### src/rtl/solver_dispatch_if.sv
// Job, solver-load and result signals of solver_dispatch.
// The master modport is the dispatcher; slave is the host/solver side.
interface solver_dispatch_if #(
  parameter int LIMB_INDEX_BITS = 6,
  parameter int LIMB_BITS       = 32,
  parameter int TAG_BITS        = 16
);
  logic                       hdr_valid;
  logic                       hdr_ready;
  logic [LIMB_INDEX_BITS-1:0] hdr_num_limbs;
  logic [15:0]                hdr_iter_lim;
  logic [TAG_BITS-1:0]        hdr_tag;
  logic                       limb_valid;
  logic                       limb_ready;
  logic [LIMB_BITS-1:0]       limb_data;
  logic                       wr_real_en;
  logic                       wr_imag_en;
  logic [LIMB_INDEX_BITS-1:0] wr_ind;
  logic [LIMB_BITS-1:0]       c_wr_data;
  logic                       wr_num_limbs_en;
  logic [LIMB_INDEX_BITS-1:0] num_limbs_data;
  logic                       wr_iter_lim_en;
  logic [15:0]                iter_lim_data;
  logic                       start;
  logic                       out_ready;
  logic [15:0]                iteration_count;
  logic                       res_valid;
  logic                       res_ready;
  logic [TAG_BITS-1:0]        res_tag;
  logic [15:0]                res_count;
`ifdef SOLVER_DISPATCH_PERF_EN
  logic [31:0]                res_cycles;
`endif

  modport master (
    input  hdr_valid, hdr_num_limbs, hdr_iter_lim, hdr_tag,
    input  limb_valid, limb_data, out_ready, iteration_count, res_ready,
    output hdr_ready, limb_ready, wr_real_en, wr_imag_en, wr_ind, c_wr_data,
    output wr_num_limbs_en, num_limbs_data, wr_iter_lim_en, iter_lim_data, start,
    output res_valid, res_tag, res_count
`ifdef SOLVER_DISPATCH_PERF_EN
    , output res_cycles
`endif
  );

  modport slave (
    output hdr_valid, hdr_num_limbs, hdr_iter_lim, hdr_tag,
    output limb_valid, limb_data, out_ready, iteration_count, res_ready,
    input  hdr_ready, limb_ready, wr_real_en, wr_imag_en, wr_ind, c_wr_data,
    input  wr_num_limbs_en, num_limbs_data, wr_iter_lim_en, iter_lim_data, start,
    input  res_valid, res_tag, res_count
`ifdef SOLVER_DISPATCH_PERF_EN
    , input res_cycles
`endif
  );
endinterface

### src/rtl/solver_dispatch.sv
// Feeds one job (header, real limbs, imaginary limbs) into a solver and returns its tagged count.
// Optional SOLVER_DISPATCH_PERF_EN adds res_cycles (start-to-capture cycle count, saturating).
module solver_dispatch #(
  parameter int LIMB_INDEX_BITS = 6,
  parameter int LIMB_BITS       = 32,
  parameter int TAG_BITS        = 16
) (
  input logic               clock,
  input logic               reset_n,
  solver_dispatch_if.master bus
);
  typedef enum logic [2:0] {IDLE, CONFIG, LOAD_RE, LOAD_IM, START, WAIT, RESULT} state_e;

  state_e                     state_q, state_d;
  logic [LIMB_INDEX_BITS-1:0] num_q, num_d, cnt_q, cnt_d, wr_ind_q, wr_ind_d;
  logic [15:0]                iter_q, iter_d, res_count_q, res_count_d;
  logic [TAG_BITS-1:0]        tag_q, tag_d, res_tag_q, res_tag_d;
  logic [LIMB_BITS-1:0]       wr_data_q, wr_data_d;
  logic                       drain_q, drain_d, first_q, first_d;
  logic                       hdr_ready_q, hdr_ready_d, limb_ready_q, limb_ready_d;
  logic                       wr_real_q, wr_real_d, wr_imag_q, wr_imag_d;
  logic                       cfg_en_q, cfg_en_d, start_q, start_d, res_valid_q, res_valid_d;
  logic                       hdr_acc, limb_acc;

  assign hdr_acc  = bus.hdr_valid & hdr_ready_q;
  assign limb_acc = bus.limb_valid & limb_ready_q;

  always_comb begin
    state_d     = state_q;
    num_d       = num_q;
    iter_d      = iter_q;
    tag_d       = tag_q;
    cnt_d       = cnt_q;
    drain_d     = drain_q;
    first_d     = 1'b0;
    wr_real_d   = 1'b0;
    wr_imag_d   = 1'b0;
    wr_ind_d    = wr_ind_q;
    wr_data_d   = wr_data_q;
    cfg_en_d    = 1'b0;
    start_d     = 1'b0;
    res_valid_d = res_valid_q;
    res_tag_d   = res_tag_q;
    res_count_d = res_count_q;
    case (state_q)
      IDLE: if (hdr_acc) begin
        num_d   = bus.hdr_num_limbs;
        iter_d  = bus.hdr_iter_lim;
        tag_d   = bus.hdr_tag;
        cnt_d   = '0;
        // A zero iteration limit still swallows the job's limbs, but never touches the solver.
        drain_d = (bus.hdr_iter_lim == 16'd0);
        state_d = (bus.hdr_iter_lim == 16'd0) ? LOAD_RE : CONFIG;
      end
      CONFIG: begin
        cfg_en_d = 1'b1;
        state_d  = LOAD_RE;
      end
      LOAD_RE, LOAD_IM: if (limb_acc) begin
        wr_real_d = ~drain_q & (state_q == LOAD_RE);
        wr_imag_d = ~drain_q & (state_q == LOAD_IM);
        wr_ind_d  = cnt_q;
        wr_data_d = bus.limb_data;
        if (cnt_q == num_q) begin
          cnt_d = '0;
          if (state_q == LOAD_RE) begin
            state_d = LOAD_IM;
          end else if (drain_q) begin
            state_d     = RESULT;
            res_valid_d = 1'b1;
            res_tag_d   = tag_q;
            res_count_d = 16'd0;
          end else begin
            state_d = START;
          end
        end else begin
          cnt_d = cnt_q + 1'b1;
        end
      end
      START: begin
        start_d = 1'b1;
        first_d = 1'b1;
        state_d = WAIT;
      end
      // The solver's done level from the previous job is still up during the start cycle.
      WAIT: if (!first_q && bus.out_ready) begin
        res_valid_d = 1'b1;
        res_tag_d   = tag_q;
        res_count_d = bus.iteration_count;
        state_d     = RESULT;
      end
      RESULT: if (res_valid_q && bus.res_ready) begin
        res_valid_d = 1'b0;
        state_d     = IDLE;
      end
      default: state_d = IDLE;
    endcase
    hdr_ready_d  = (state_d == IDLE);
    limb_ready_d = (state_d == LOAD_RE) || (state_d == LOAD_IM);
  end

  always_ff @(posedge clock) begin
    if (!reset_n) begin
      state_q      <= IDLE;
      num_q        <= '0;
      iter_q       <= '0;
      tag_q        <= '0;
      cnt_q        <= '0;
      drain_q      <= 1'b0;
      first_q      <= 1'b0;
      hdr_ready_q  <= 1'b0;
      limb_ready_q <= 1'b0;
      wr_real_q    <= 1'b0;
      wr_imag_q    <= 1'b0;
      wr_ind_q     <= '0;
      wr_data_q    <= '0;
      cfg_en_q     <= 1'b0;
      start_q      <= 1'b0;
      res_valid_q  <= 1'b0;
      res_tag_q    <= '0;
      res_count_q  <= '0;
    end else begin
      state_q      <= state_d;
      num_q        <= num_d;
      iter_q       <= iter_d;
      tag_q        <= tag_d;
      cnt_q        <= cnt_d;
      drain_q      <= drain_d;
      first_q      <= first_d;
      hdr_ready_q  <= hdr_ready_d;
      limb_ready_q <= limb_ready_d;
      wr_real_q    <= wr_real_d;
      wr_imag_q    <= wr_imag_d;
      wr_ind_q     <= wr_ind_d;
      wr_data_q    <= wr_data_d;
      cfg_en_q     <= cfg_en_d;
      start_q      <= start_d;
      res_valid_q  <= res_valid_d;
      res_tag_q    <= res_tag_d;
      res_count_q  <= res_count_d;
    end
  end

  assign bus.hdr_ready       = hdr_ready_q;
  assign bus.limb_ready      = limb_ready_q;
  assign bus.wr_real_en      = wr_real_q;
  assign bus.wr_imag_en      = wr_imag_q;
  assign bus.wr_ind          = wr_ind_q;
  assign bus.c_wr_data       = wr_data_q;
  assign bus.wr_num_limbs_en = cfg_en_q;
  assign bus.wr_iter_lim_en  = cfg_en_q;
  assign bus.num_limbs_data  = num_q;
  assign bus.iter_lim_data   = iter_q;
  assign bus.start           = start_q;
  assign bus.res_valid       = res_valid_q;
  assign bus.res_tag         = res_tag_q;
  assign bus.res_count       = res_count_q;

`ifdef SOLVER_DISPATCH_PERF_EN
  logic [31:0] cyc_q, cyc_d, res_cycles_q, res_cycles_d;

  // Counting starts at 1 in the start cycle, so the capture cycle is included too.
  always_comb begin
    cyc_d        = cyc_q;
    res_cycles_d = res_cycles_q;
    if (state_q == START) begin
      cyc_d = '0;
    end else if (state_q == WAIT && cyc_q != 32'hFFFF_FFFF) begin
      cyc_d = cyc_q + 32'd1;
    end
    if (state_q == WAIT && state_d == RESULT) begin
      res_cycles_d = cyc_d;
    end else if ((state_q == LOAD_RE || state_q == LOAD_IM) && state_d == RESULT) begin
      res_cycles_d = '0;
    end
  end

  always_ff @(posedge clock) begin
    if (!reset_n) begin
      cyc_q        <= '0;
      res_cycles_q <= '0;
    end else begin
      cyc_q        <= cyc_d;
      res_cycles_q <= res_cycles_d;
    end
  end

  assign bus.res_cycles = res_cycles_q;
`endif
endmodule

### src/flat_wrapper.sv
// flat-port wrapper written by rule: the top's interface ports become plain ports
module solver_dispatch_flat 
#(
  parameter int LIMB_INDEX_BITS = 6,
  parameter int LIMB_BITS       = 32,
  parameter int TAG_BITS        = 16
)
  (clock, reset_n, bus_hdr_valid, bus_hdr_num_limbs, bus_hdr_iter_lim, bus_hdr_tag, bus_limb_valid, bus_limb_data, bus_out_ready, bus_iteration_count, bus_res_ready, bus_hdr_ready, bus_limb_ready, bus_wr_real_en, bus_wr_imag_en, bus_wr_ind, bus_c_wr_data, bus_wr_num_limbs_en, bus_num_limbs_data, bus_wr_iter_lim_en, bus_iter_lim_data, bus_start, bus_res_valid, bus_res_tag, bus_res_count);
  solver_dispatch_if #(.LIMB_INDEX_BITS(LIMB_INDEX_BITS), .LIMB_BITS(LIMB_BITS), .TAG_BITS(TAG_BITS)) bus_i ();
  input logic clock;
  input logic reset_n;
  input wire logic [$bits(bus_i.hdr_valid)-1:0] bus_hdr_valid;
  input wire logic [$bits(bus_i.hdr_num_limbs)-1:0] bus_hdr_num_limbs;
  input wire logic [$bits(bus_i.hdr_iter_lim)-1:0] bus_hdr_iter_lim;
  input wire logic [$bits(bus_i.hdr_tag)-1:0] bus_hdr_tag;
  input wire logic [$bits(bus_i.limb_valid)-1:0] bus_limb_valid;
  input wire logic [$bits(bus_i.limb_data)-1:0] bus_limb_data;
  input wire logic [$bits(bus_i.out_ready)-1:0] bus_out_ready;
  input wire logic [$bits(bus_i.iteration_count)-1:0] bus_iteration_count;
  input wire logic [$bits(bus_i.res_ready)-1:0] bus_res_ready;
  output wire logic [$bits(bus_i.hdr_ready)-1:0] bus_hdr_ready;
  output wire logic [$bits(bus_i.limb_ready)-1:0] bus_limb_ready;
  output wire logic [$bits(bus_i.wr_real_en)-1:0] bus_wr_real_en;
  output wire logic [$bits(bus_i.wr_imag_en)-1:0] bus_wr_imag_en;
  output wire logic [$bits(bus_i.wr_ind)-1:0] bus_wr_ind;
  output wire logic [$bits(bus_i.c_wr_data)-1:0] bus_c_wr_data;
  output wire logic [$bits(bus_i.wr_num_limbs_en)-1:0] bus_wr_num_limbs_en;
  output wire logic [$bits(bus_i.num_limbs_data)-1:0] bus_num_limbs_data;
  output wire logic [$bits(bus_i.wr_iter_lim_en)-1:0] bus_wr_iter_lim_en;
  output wire logic [$bits(bus_i.iter_lim_data)-1:0] bus_iter_lim_data;
  output wire logic [$bits(bus_i.start)-1:0] bus_start;
  output wire logic [$bits(bus_i.res_valid)-1:0] bus_res_valid;
  output wire logic [$bits(bus_i.res_tag)-1:0] bus_res_tag;
  output wire logic [$bits(bus_i.res_count)-1:0] bus_res_count;
  assign bus_i.hdr_valid = bus_hdr_valid;
  assign bus_i.hdr_num_limbs = bus_hdr_num_limbs;
  assign bus_i.hdr_iter_lim = bus_hdr_iter_lim;
  assign bus_i.hdr_tag = bus_hdr_tag;
  assign bus_i.limb_valid = bus_limb_valid;
  assign bus_i.limb_data = bus_limb_data;
  assign bus_i.out_ready = bus_out_ready;
  assign bus_i.iteration_count = bus_iteration_count;
  assign bus_i.res_ready = bus_res_ready;
  assign bus_hdr_ready = bus_i.hdr_ready;
  assign bus_limb_ready = bus_i.limb_ready;
  assign bus_wr_real_en = bus_i.wr_real_en;
  assign bus_wr_imag_en = bus_i.wr_imag_en;
  assign bus_wr_ind = bus_i.wr_ind;
  assign bus_c_wr_data = bus_i.c_wr_data;
  assign bus_wr_num_limbs_en = bus_i.wr_num_limbs_en;
  assign bus_num_limbs_data = bus_i.num_limbs_data;
  assign bus_wr_iter_lim_en = bus_i.wr_iter_lim_en;
  assign bus_iter_lim_data = bus_i.iter_lim_data;
  assign bus_start = bus_i.start;
  assign bus_res_valid = bus_i.res_valid;
  assign bus_res_tag = bus_i.res_tag;
  assign bus_res_count = bus_i.res_count;
  solver_dispatch #(.LIMB_INDEX_BITS(LIMB_INDEX_BITS), .LIMB_BITS(LIMB_BITS), .TAG_BITS(TAG_BITS)) u_core (.clock(clock), .reset_n(reset_n), .bus(bus_i));
endmodule
### config.mk
export PLATFORM = ihp-sg13g2
export DESIGN_NAME = solver_dispatch_flat
export DESIGN_NICKNAME = d
export VERILOG_FILES = /design/src/rtl/solver_dispatch_if.sv /design/src/rtl/solver_dispatch.sv /design/src/flat_wrapper.sv
export SDC_FILE = /design/constraint.sdc
export NUM_CORES = 1
export LEC_CHECK = 0
export ABC_AREA = 1
export BUFFER_PORTS_ARGS = -buffer_cell sg13g2_buf_2
export CAP_MARGIN = 20
export CELL_PAD_IN_SITES_DETAIL_PLACEMENT = 1
export CELL_PAD_IN_SITES_GLOBAL_PLACEMENT = 1
export CORE_MARGIN = 24
export CORE_UTILIZATION = 43
export DETAILED_ROUTE_END_ITERATION = 7
export HOLD_SLACK_MARGIN = 0.15
export PLACE_DENSITY = 0.85
export REMOVE_ABC_BUFFERS = 1
export SYNTH_ARGS = -nofsm -noshare
export SYNTH_HDL_FRONTEND = slang
export SYNTH_SLANG_ARGS = --single-unit
### constraint.sdc
create_clock -name clock -period 1.9 [get_ports clock]
set_clock_uncertainty 0.1 [all_clocks]
set_input_delay 0.19 -clock clock [delete_from_list [all_inputs] [get_ports clock]]
set_output_delay 0.19 -clock clock [all_outputs]
set_load 0.01 [all_outputs]
==> results of run 1 <==
-- flip-flops by register name (all words and copies together), names as in the netlist, 3 cells and up --
name / count
u_core.cnt_q: 6
u_core.tag_q: 16
u_core.state_q: 3
u_core.bus.wr_ind: 6
u_core.bus.c_wr_data: 32
u_core.bus.iter_lim_data: 16
u_core.bus.res_tag: 16
u_core.bus.res_count: 16
u_core.bus.num_limbs_data: 6
-- routing by layer --
metal	wire length, um	track usage (%)	up-vias
Metal1	-	-	2815
Metal5	0	0	-
Metal3	13660	15.87	181
Metal2	18670	30.45	2773
Metal4	1306	0.4732	0
-- worst paths after layout --
| kind | start | endpoint | slack (ns) | depth (start not counted) |
|---|---|---|---|---|
| max reg2reg | u_core.cnt_q[0] | u_core.bus.res_count[8] | 0.06 | 13 |
| max | u_core.cnt_q[0] | u_core.bus.res_count[8] | 0.06 | 13 |
| min | bus_limb_valid | u_core.bus.hdr_ready | 0.16 | 7 |
| min reg2reg | u_core.bus.iter_lim_data[6] | u_core.bus.iter_lim_data[6] | 0.18 | 2 |
-- cell usage in the layout (no fill, tap or decap), types with 4 or more instances in the layout --
cell	netlist	final
nor2_1	34	32
xnor2_1	5	5
nor2b_1	4	4
a21oi_1	100	99
nor4_1	4	4
inv_1	90	92
nor3_1	8	8
nand3_1	8	8
tiehi	1	125
buf_2	1	195
dfrbpq_1	125	120
o21ai_1	95	95
nand2_2	3	5
a22oi_1	16	16
buf_16	0	16
nand2_1	20	18
buf_1	31	53
buf_8	2	33
nor2_2	2	4
dlygate4sd3_1	0	99
dfrbpq_2	0	5
-- kinds of logic (layout without fill, tap and decap cells) --
group           Yosys count  after routing
compound gates          212            212
buf+inv                 131            492
flops                   125            125
simple gates             90             90
xor+xnor                  7              7
other cells               1            125
-- area by class of cell --
cell class	instances	area, um2	share of cell area [%]
Timing Repair Buffer	348	3785	24.13
Multi-Input combinational cell	309	2832	18.05
Inverter	92	509.8	3.250
Clock buffer	49	1504	9.588
Tie cell	125	907.2	5.783
Sequential cell	125	6133	39.09
Clock inverter	3	16.33	0.1041
-- power groups by stage --
stage	combinational [mW]	clock (mW)	sequential [mW]
3_3_place_gp	0.417	0	3.80
2_1_floorplan	0.180	0	3.81
3_5_place_dp	0.434	0	3.81
4_1_cts	0.563	3.52	3.78
5_1_grt	0.672	3.70	3.80
6_report	0.616	3.53	3.79
-- repair_timing --
item	4_1_cts	5_1_grt
setup endpoints to repair	0	8
resized for setup	0	13
setup buffers	0	6
hold buffers	99	0
endpoints found under the hold margin	91	0
-- metrics by stage --
stage	setup TNS (ns)	worst slack, ns
floorplan	-0.8627	-0.05392
global placement	0	0.3834
detailed placement	0	0.2946
CTS	0	0.009460
global route	-0.1112	-0.06109
finish	0	0.06110
-- tightest hold or removal path, delay by kind of cell --
| family | cells | cell delay, ns |
|---|---|---|
| and+or+nand+nor | 5 | 0.30 |
| buffers and inverters | 2 | 0.10 |
==> flow_metrics.tcl, run 1 <==
set metrics [dict create \
    antenna_found_initial 0 \
    drv_fanout 1 \
    cp.arrival_ns 1.98 \
    area_delta_synth_final_pct 59.99 \
    fp.dieW_um 199.0 \
    clock_latency_ns 0.36 \
    worstMarginPinSlew_ns 0.2253 \
    syn_area_um2 9805 \
    ir_drop_mv 21.54 \
    core_area_um2 22220 \
    status "finished with violations" \
    placed_area_um2 12470 \
    cts_made_buffers 49 \
    p_sw_share_pct 17.86 \
    crit_path_end_kind "register" \
    avgSynthCellArea_um2 17.32 \
    layout.nets 1142 \
    track_usage_pct 11.27 \
    final_core_util_pct 70.60 \
    seq_area_frac_synth_pct 62.46 \
    finalCritPeriodShare_pct 96.78 \
    drtAntennaViolNets 0 \
    overflow 0 \
    vias 5769 \
    die_y_um 199.0 \
    hold_violations 0 \
    cpMaxStageDelayCell "dlygate4sd3_1" \
    yosys-top-cells-area "dfrbpq_1 62%, a21oi_1 9.3%, o21ai_1 8.8%, inv_1 5.0%, nor2_1 2.5%" \
    holdCritPathClass "in2reg" \
    synth-compound-area-share_pct 19.94 \
    grt_first_pass_wirelength_um 49210 \
    power-per-cell-area_nw_per_um2 506.0 \
    synth_comb_area_leader "compound AO/OA/AOI/OAI gates" \
    critical_path.top_delay_family "buffers and inverters" \
    hpwl_um 20530 \
    ys_types 28 \
    final_area_um2 15690 \
    root_buffer "buf_8" \
    slowest_delay_ns 0.39 \
    synth_largest_area_cell "dfrbpq_1" \
    crit_top_cell "nand2_1" \
    cts_tree "built" \
    comb_power_share_pct 7.8 \
    fin_crit_ns 1.839 \
    die_area_um2 39600 \
    yosys-top-cells-count "125 x dfrbpq_1, 100 x a21oi_1, 95 x o21ai_1" \
    htree_levels 5 \
    finalPower_mw 7.938 \
    p_sw_mw 1.418 \
    diodes 0 \
    num_rows 39 \
    setup_viol 0 \
    fillers 1381 \
    avgRoutedWirePerCell_um 32.00 \
    rsz0062_at_grt "true" \
    ios 192 \
    synth_xor_xnor_area_share_pct 1.036 \
    violations "fanout limit" \
    cts.path.max_buffers 3 \
    port_buffers 191 \
    pwr-share-clk_pct 44.5 \
    power_frac_seq_pct 47.7 \
    drv_slew 0 \
    p_int_mw 6.520 \
    drc 0 \
    synth_top_area_share_pct 62.46 \
    drtIter0Drc 466 \
    max_freq_mhz 543.8 \
    ys_ff_latch 125 \
    synth-simple-area-share_pct 7.698 \
    required_ns 2.04 \
    ys_warn_count 1 \
    routabilityCongestion 0.6061 \
    clock_sinks 125 \
    grt_max_degree 17 \
    instances_no_fill 1051 \
    placed_cells 894 \
    path_cells "xnor2_1 > nand2_1 > nor2_2 > nand2_1 > nand2_1 > nand2_2 > nor2b_1 > buf_4 > inv_4 > buf_2 > a22oi_1 > nor2_1 > dlygate4sd3_1" \
    ys.flop_type "dfrbpq_1" \
    dr.pass1.iters 4 \
    n_tap_cell 0 \
    path_max_fanout 6 \
    start_kind "register" \
    leakagePower_nw 422.0 \
    holdWs_ns 0.1624 \
    grt_pass1_vias 6024 \
    critPathBufInv 4 \
    worstSetupPathType "reg2reg" \
    maxCapViolCount 0 \
    yosysMostFrequentCell "dfrbpq_1" \
    vias_per_cell 5.489 \
    yosys-mux-area-fraction_pct 0 \
    drt_wl_total_um 33630 \
    cts.clk_slew.worst_paths_ns 0.03 \
    relSlewSlack_pct 91.01 \
    postSynthCellCount 566 \
    initial_core_util_pct 44.13 \
    drive_gt1_share_pct 25.12 \
]
No activity file was read; power rests on OpenSTA's default activity.
==> run 2, diff against run 1 <==
- ABC_AREA: 1 -> unset
- CORE_UTILIZATION: 43 -> 44
==> run 2 against run 1 <==
  * The flow still finishes with violations (fanout limit)
  * Critical path depth decreased by 6
  * First-iteration DRC count decreased by 14%
  * Die area increased by 3.0%
  * Non-clock buffer count decreased by 12
  * Sequential power decreased by 3%
  * Final cell count decreased by 0.38%
  * Setup slack improved by 0.058 ns
  * Area after synthesis increased by 6.4%
  * Clock-buffer cell count unchanged
  * Synthesized cell count increased by 2.1%
  * Sequential share of layout area decreased by 0.70 points
  * Sequential cell count unchanged
==> flow_metrics.tcl, run 2 <==
set metrics [dict create \
    core_area_um2 23220 \
    drv_slew 0 \
    ys_warn_count 1 \
    vias 6099 \
    avgSynthCellArea_um2 18.05 \
    overflow 0 \
    die_area_um2 40800 \
    final_core_util_pct 68.67 \
    holdCritPathClass "reg2reg" \
    p_sw_mw 1.377 \
    regArea_um2 6124 \
    fin_crit_ns 1.781 \
    fillers 1456 \
    multiInputGateArea_um2 3750 \
    leakagePower_nw 466.8 \
    hold_violations 0 \
    root_buffer "buf_8" \
    critical_path.top_delay_family "simple AND/OR/NAND/NOR gates" \
    synth_largest_area_cell "dfrbpq_1" \
    path_max_fanout 8 \
    initial_core_util_pct 44.92 \
    vias_per_cell 5.825 \
    power_frac_seq_pct 47.3 \
    rsz0062_at_grt "false" \
    start_kind "register" \
    synth_top_area_share_pct 58.70 \
    postSynthCellCount 578 \
    grt_pass1_vias 6423 \
    cts_made_buffers 49 \
    max_freq_mhz 561.5 \
    ys_types 33 \
    cts_tree "built" \
    die_y_um 202.0 \
    drt_wl_total_um 36740 \
    port_buffers 191 \
    worst_slack_ns 0.1192 \
    slowest_delay_ns 0.31 \
    htree_levels 5 \
    setup_tns_ns 0 \
    yosys-top-cells-area "dfrbpq_1 59%, nand2_1 11%, a21oi_1 5.8%, mux2_1 5.6%, and2_1 4.4%" \
    ys.flop_type "dfrbpq_1" \
    routabilityCongestion 0.5739 \
    ys_ff_latch 125 \
    relSlewSlack_pct 84.40 \
    final_common_cell "buf_2" \
    crit_path_end_kind "register" \
    seq_area_frac_synth_pct 58.70 \
    p_int_mw 6.381 \
    syn_area_um2 10430 \
    drtIter0Drc 400 \
    clock_latency_ns 0.38 \
    dr.pass1.iters 4 \
    ir_drop_mv 9.539 \
    status "finished with violations" \
    grt_max_degree 17 \
    hpwl_um 21870 \
    clock_sinks 125 \
    comb_power_share_pct 6.1 \
    finalCritPeriodShare_pct 93.73 \
    cts.path.max_buffers 3 \
    track_usage_pct 11.96 \
    area_delta_synth_final_pct 52.87 \
    layout.nets 1138 \
    largest_register_ffs 32 \
    required_ns 2.03 \
    setup_viol 0 \
    maxCapViolCount 0 \
    pwr-share-clk_pct 46.7 \
    worstSetupPathType "reg2reg" \
    fp.dieW_um 202.0 \
    critPathBufInv 2 \
    cp.arrival_ns 1.91 \
    n_tap_cell 0 \
    final_cell_mix "195 x buf_2, 160 x nand2_1, 125 x dfrbpq_1, 125 x tiehi, 90 x dlygate4sd3_1" \
    path_cells "xor2_1 > nor4_2 > a21oi_2 > nor2b_2 > buf_2 > buf_1 > o21ai_1" \
    violations "fanout limit" \
    p_sw_share_pct 17.74 \
    dpl_worst_slack_ns 0.1939 \
    antenna_found_initial 1 \
    postCtsSetupBuffers 0 \
    holdWs_ns 0.1999 \
    worstMarginPinSlew_ns 0.3912 \
    num_rows 40 \
    power-per-cell-area_nw_per_um2 486.4 \
    drv_fanout 1 \
    diodes 0 \
    drive_gt1_share_pct 23.88 \
    cpMaxStageDelayCell "nor4_2" \
    grt_first_pass_wirelength_um 54030 \
    avgRoutedWirePerCell_um 35.09 \
    drc 0 \
    ios 192 \
    drtAntennaViolNets 0 \
    cts.clk_slew.worst_paths_ns 0.03 \
    yosys-top-cells-count "160 x nand2_1, 125 x dfrbpq_1, 67 x a21oi_1" \
    yosysMostFrequentCell "nand2_1" \
]
run 2: cell types whose count changed after synthesis, moves of 4 or more:
cell / change
nand2_1: +140
inv_1: -83
o21ai_1: -74
and2_1: +49
a21oi_1: -33
mux2_1: +32
a22oi_1: -13
nor2_1: -13
buf_1: -6
nand3_1: -6
buf_2: +5
xor2_1: +5
nor4_1: +4
run 2: worst paths after layout:
path,from,to,slack (ns),depth (start not counted)
worst max register to register,u_core.cnt_q[0],u_core.bus.res_count[7],0.12,7
worst max-delay path,u_core.cnt_q[0],u_core.bus.res_count[7],0.12,7
worst min register to register,u_core.bus.c_wr_data[9],u_core.bus.c_wr_data[9],0.20,2
worst min-delay path,u_core.bus.c_wr_data[9],u_core.bus.c_wr_data[9],0.20,2
run 2: tightest hold or removal path: stages, from the launching register on:
cell	delay [ns]
dfrbpq_1	0.17
nand2_1	0.04
a21oi_1	0.05
run 2: cells by family (layout without fill, tap and decap cells):
group           Yosys count  in the layout  synth area share, %
compound gates           93             93                8.242
xor+xnor                 12             12                1.670
flops                   125            125                58.70
mux                      32             32                5.565
buf+inv                  50            395                5.322
simple gates            265            265                20.44
other cells               1            125              0.06957
run 2: metrics by stage:
| stage | std cells | area, um2 | total power, mW |
|---|---|---|---|
| after floorplan | 659 | 10820 | 3.844 |
| after global placement | 904 | 12950 | 3.999 |
| after detailed placement | 905 | 12950 | 4.013 |
| after CTS | 1047 | 15940 | 7.638 |
| after global routing | 1047 | 15950 | 7.951 |
| final | 1047 | 15950 | 7.758 |
run 2: routing by layer:
layer   wire length, um  global-route usage, %  up-vias  part of all wire (%)
Metal1                -                      -     2811                     -
Metal2            21650                  34.06     3057                    59
Metal3            12780                  14.86      229                    35
Metal4             2297                  1.253        2                   6.3
Metal5                7                      0        -                 0.019
run 2: final cells by class:
type,instances,area share (%)
flip-flops and latches,125,38.40
multi-input cells,402,23.52
repair buffers,336,22.63
clock buffers,49,9.431
tie cells,125,5.688
inverters,7,0.2389
clock inverters,3,0.1024
run 2: timing repair:
item,in CTS,in global routing
hold endpoints to repair,96,0
hold buffers,90,0
resized for setup,0,1
endpoints found under the setup margin,0,2
run 2: power groups by stage:
| stage | registers (mW) | clock network [mW] | logic [mW] |
|---|---|---|---|
| final | 3.67 | 3.62 | 0.471 |
| after global placement | 3.69 | 0 | 0.308 |
| after global routing | 3.67 | 3.77 | 0.507 |
| after detailed placement | 3.69 | 0 | 0.318 |
| after floorplan | 3.69 | 0 | 0.149 |
| after CTS | 3.67 | 3.53 | 0.439 |
==> run 3, diff against run 2 <==
- clock period: 1.9 -> 2.1 ns (I/O delays scaled with it)
==> run 3 against run 2 <==
  * The flow still finishes with violations (fanout limit)
  * Non-clock buffer count down 4
  * Cell area decreased by 0.25%
  * Sequential share of layout area increased by 0.096 points
  * Sequential power down 9.5%
  * Global-route usage hardly changed
  * Critical path depth decreased by 1
  * Power decreased by 9.8%
  * Register-to-register slack improved by 0.14 ns
  * Maximum frequency decreased by 3.3%
  * Critical path type unchanged
==> flow_metrics.tcl, run 3 (same netlist as run 2, synthesis figures left out) <==
set metrics [dict create \
    status "finished with violations" \
    final_cell_mix "191 x buf_2, 160 x nand2_1, 125 x dfrbpq_1, 125 x tiehi, 90 x dlygate4sd3_1" \
    start_kind "register" \
    rsz0062_at_grt "false" \
    diodes 0 \
    critical_path.top_delay_family "simple AND/OR/NAND/NOR gates" \
    area_delta_synth_final_pct 52.49 \
    die_area_um2 40800 \
    worstMarginPinSlew_ns 0.4272 \
    drt_wl_total_um 36820 \
    setup_viol 0 \
    worst_r2r_path_depth 6 \
    finalPower_mw 6.996 \
    cp.arrival_ns 1.98 \
    wl_metal3_um 12190 \
    violations "fanout limit" \
    fin_crit_ns 1.842 \
    htree_levels 5 \
    fp.dieW_um 202.0 \
    rr_startpoint "u_core.state_q[1]" \
    overflow 0 \
    ctsHoldBuffers 90 \
    postCtsSetupBuffers 0 \
    wl_metal2_um 21820 \
    worst_slack_ns 0.2581 \
    min_from "u_core.bus.c_wr_data[5]" \
    slowest_delay_ns 0.31 \
    grt_pass1_vias 6193 \
    drv_fanout 1 \
    clock_latency_ns 0.37 \
    power-per-cell-area_nw_per_um2 439.8 \
    final_common_cell "buf_2" \
    dpl_worst_slack_ns 0.3827 \
    path_cells "nor2b_1 > nand4_1 > o21ai_1 > nor2b_2 > buf_1 > mux2_1" \
    root_buffer "buf_8" \
    drtAntennaViolNets 0 \
    cts.path.max_buffers 3 \
    layout.nets 1134 \
    r2r_setup_slack_ns 0.26 \
    die_y_um 202.0 \
    vias_per_cell 5.800 \
    dr.pass1.iters 4 \
    drv_slew 0 \
    antenna_found_initial 0 \
    drc 0 \
    max_freq_mhz 542.9 \
    ir_drop_mv 8.549 \
    holdPathStages 2 \
    num_rows 40 \
    cts_tree "built" \
    final_core_util_pct 68.50 \
    avgRoutedWirePerCell_um 35.30 \
    hpwl_um 21830 \
    crit_path_end_kind "register" \
    rr_endpoint "u_core.bus.res_tag[1]" \
    cpMaxStageDelayCell "nor2b_1" \
    worstSetupPathType "reg2reg" \
    track_usage_pct 12.01 \
    cp_num_cells 6 \
    drtIter0Drc 589 \
    largest_register_ffs 32 \
    vias 6049 \
    ios 192 \
    path_max_fanout 8 \
    n_tap_cell 0 \
    core_area_um2 23220 \
    leakagePower_nw 468.7 \
    initial_core_util_pct 44.92 \
    wl_metal4_um 2813 \
    holdCritPathClass "reg2reg" \
    cts_resized 0 \
    required_ns 2.24 \
    relSlewSlack_pct 82.96 \
    setup_tns_ns 0 \
    grt_max_degree 17 \
    port_buffers 191 \
    maxCapViolCount 0 \
    cts.clk_slew.worst_paths_ns 0.02 \
    clock_sinks 125 \
    holdPathEnd "u_core.bus.c_wr_data[5]" \
    finalCritPeriodShare_pct 87.71 \
    hold_violations 0 \
    grt_first_pass_wirelength_um 53910 \
    placed_cells 901 \
    cts_made_buffers 49 \
    instances_no_fill 1043 \
    routabilityCongestion 0.5674 \
    dr.max_layer_used "Metal4" \
    critPathBufInv 1 \
    drive_gt1_share_pct 23.49 \
]
-- run 3: per-stage QoR --
step / hold slack [ns] / area (um2)
5_1_grt: 0.2175 / 15910
3_3_place_gp: 0.1818 / 12920
6_report: 0.2018 / 15910
4_1_cts: 0.1989 / 15910
2_1_floorplan: 0.1766 / 10820
3_5_place_dp: 0.1862 / 12920
-- run 3: per-layer routing --
metal   track usage (%)  vias up
Metal5                0        -
Metal4            1.869        0
Metal3            13.77      292
Metal2            35.06     2954
Metal1                -     2803
-- run 3: how the worst max path moves through the flow --
stage,start,endpoint,slack (ns)
after floorplan,u_core.state_q[2],u_core.bus.limb_ready,0.42
after global placement,u_core.state_q[1],u_core.bus.res_tag[5],0.44
after global routing,u_core.state_q[1],u_core.bus.res_tag[1],0.08
after CTS,u_core.state_q[1],u_core.bus.res_tag[13],0.35
final,u_core.state_q[1],u_core.bus.res_tag[1],0.26
after detailed placement,u_core.state_q[1],u_core.bus.res_tag[5],0.38
-- run 3: area by class of cell --
| class | instances | area, um2 |
|---|---|---|
| fill | 1462 | 7316 |
| sequential | 125 | 6124 |
| multi-input combinational | 402 | 3747 |
| timing repair buffer | 332 | 3573 |
| clock buffer | 49 | 1504 |
| tie | 125 | 907.2 |
| inverter | 7 | 38.10 |
| clock inverter | 3 | 16.33 |
-- run 3: worst register-to-register path, stage delays in order (launching register included) --
cell and delay, ns:
dfrbpq_1 0.26, nor2b_1 0.32, nand4_1 0.18, o21ai_1 0.08, nor2b_2 0.28, buf_1 0.29
mux2_1 0.23
-- run 3: power breakdown --
group / total, mW / internal [mW] / switching [mW]
Clock: 3.26 / 2.26 / 0.994
Sequential: 3.32 / 3.29 / 0.0238
Combinational: 0.422 / 0.216 / 0.207
Total: 7.00 / 5.77 / 1.22
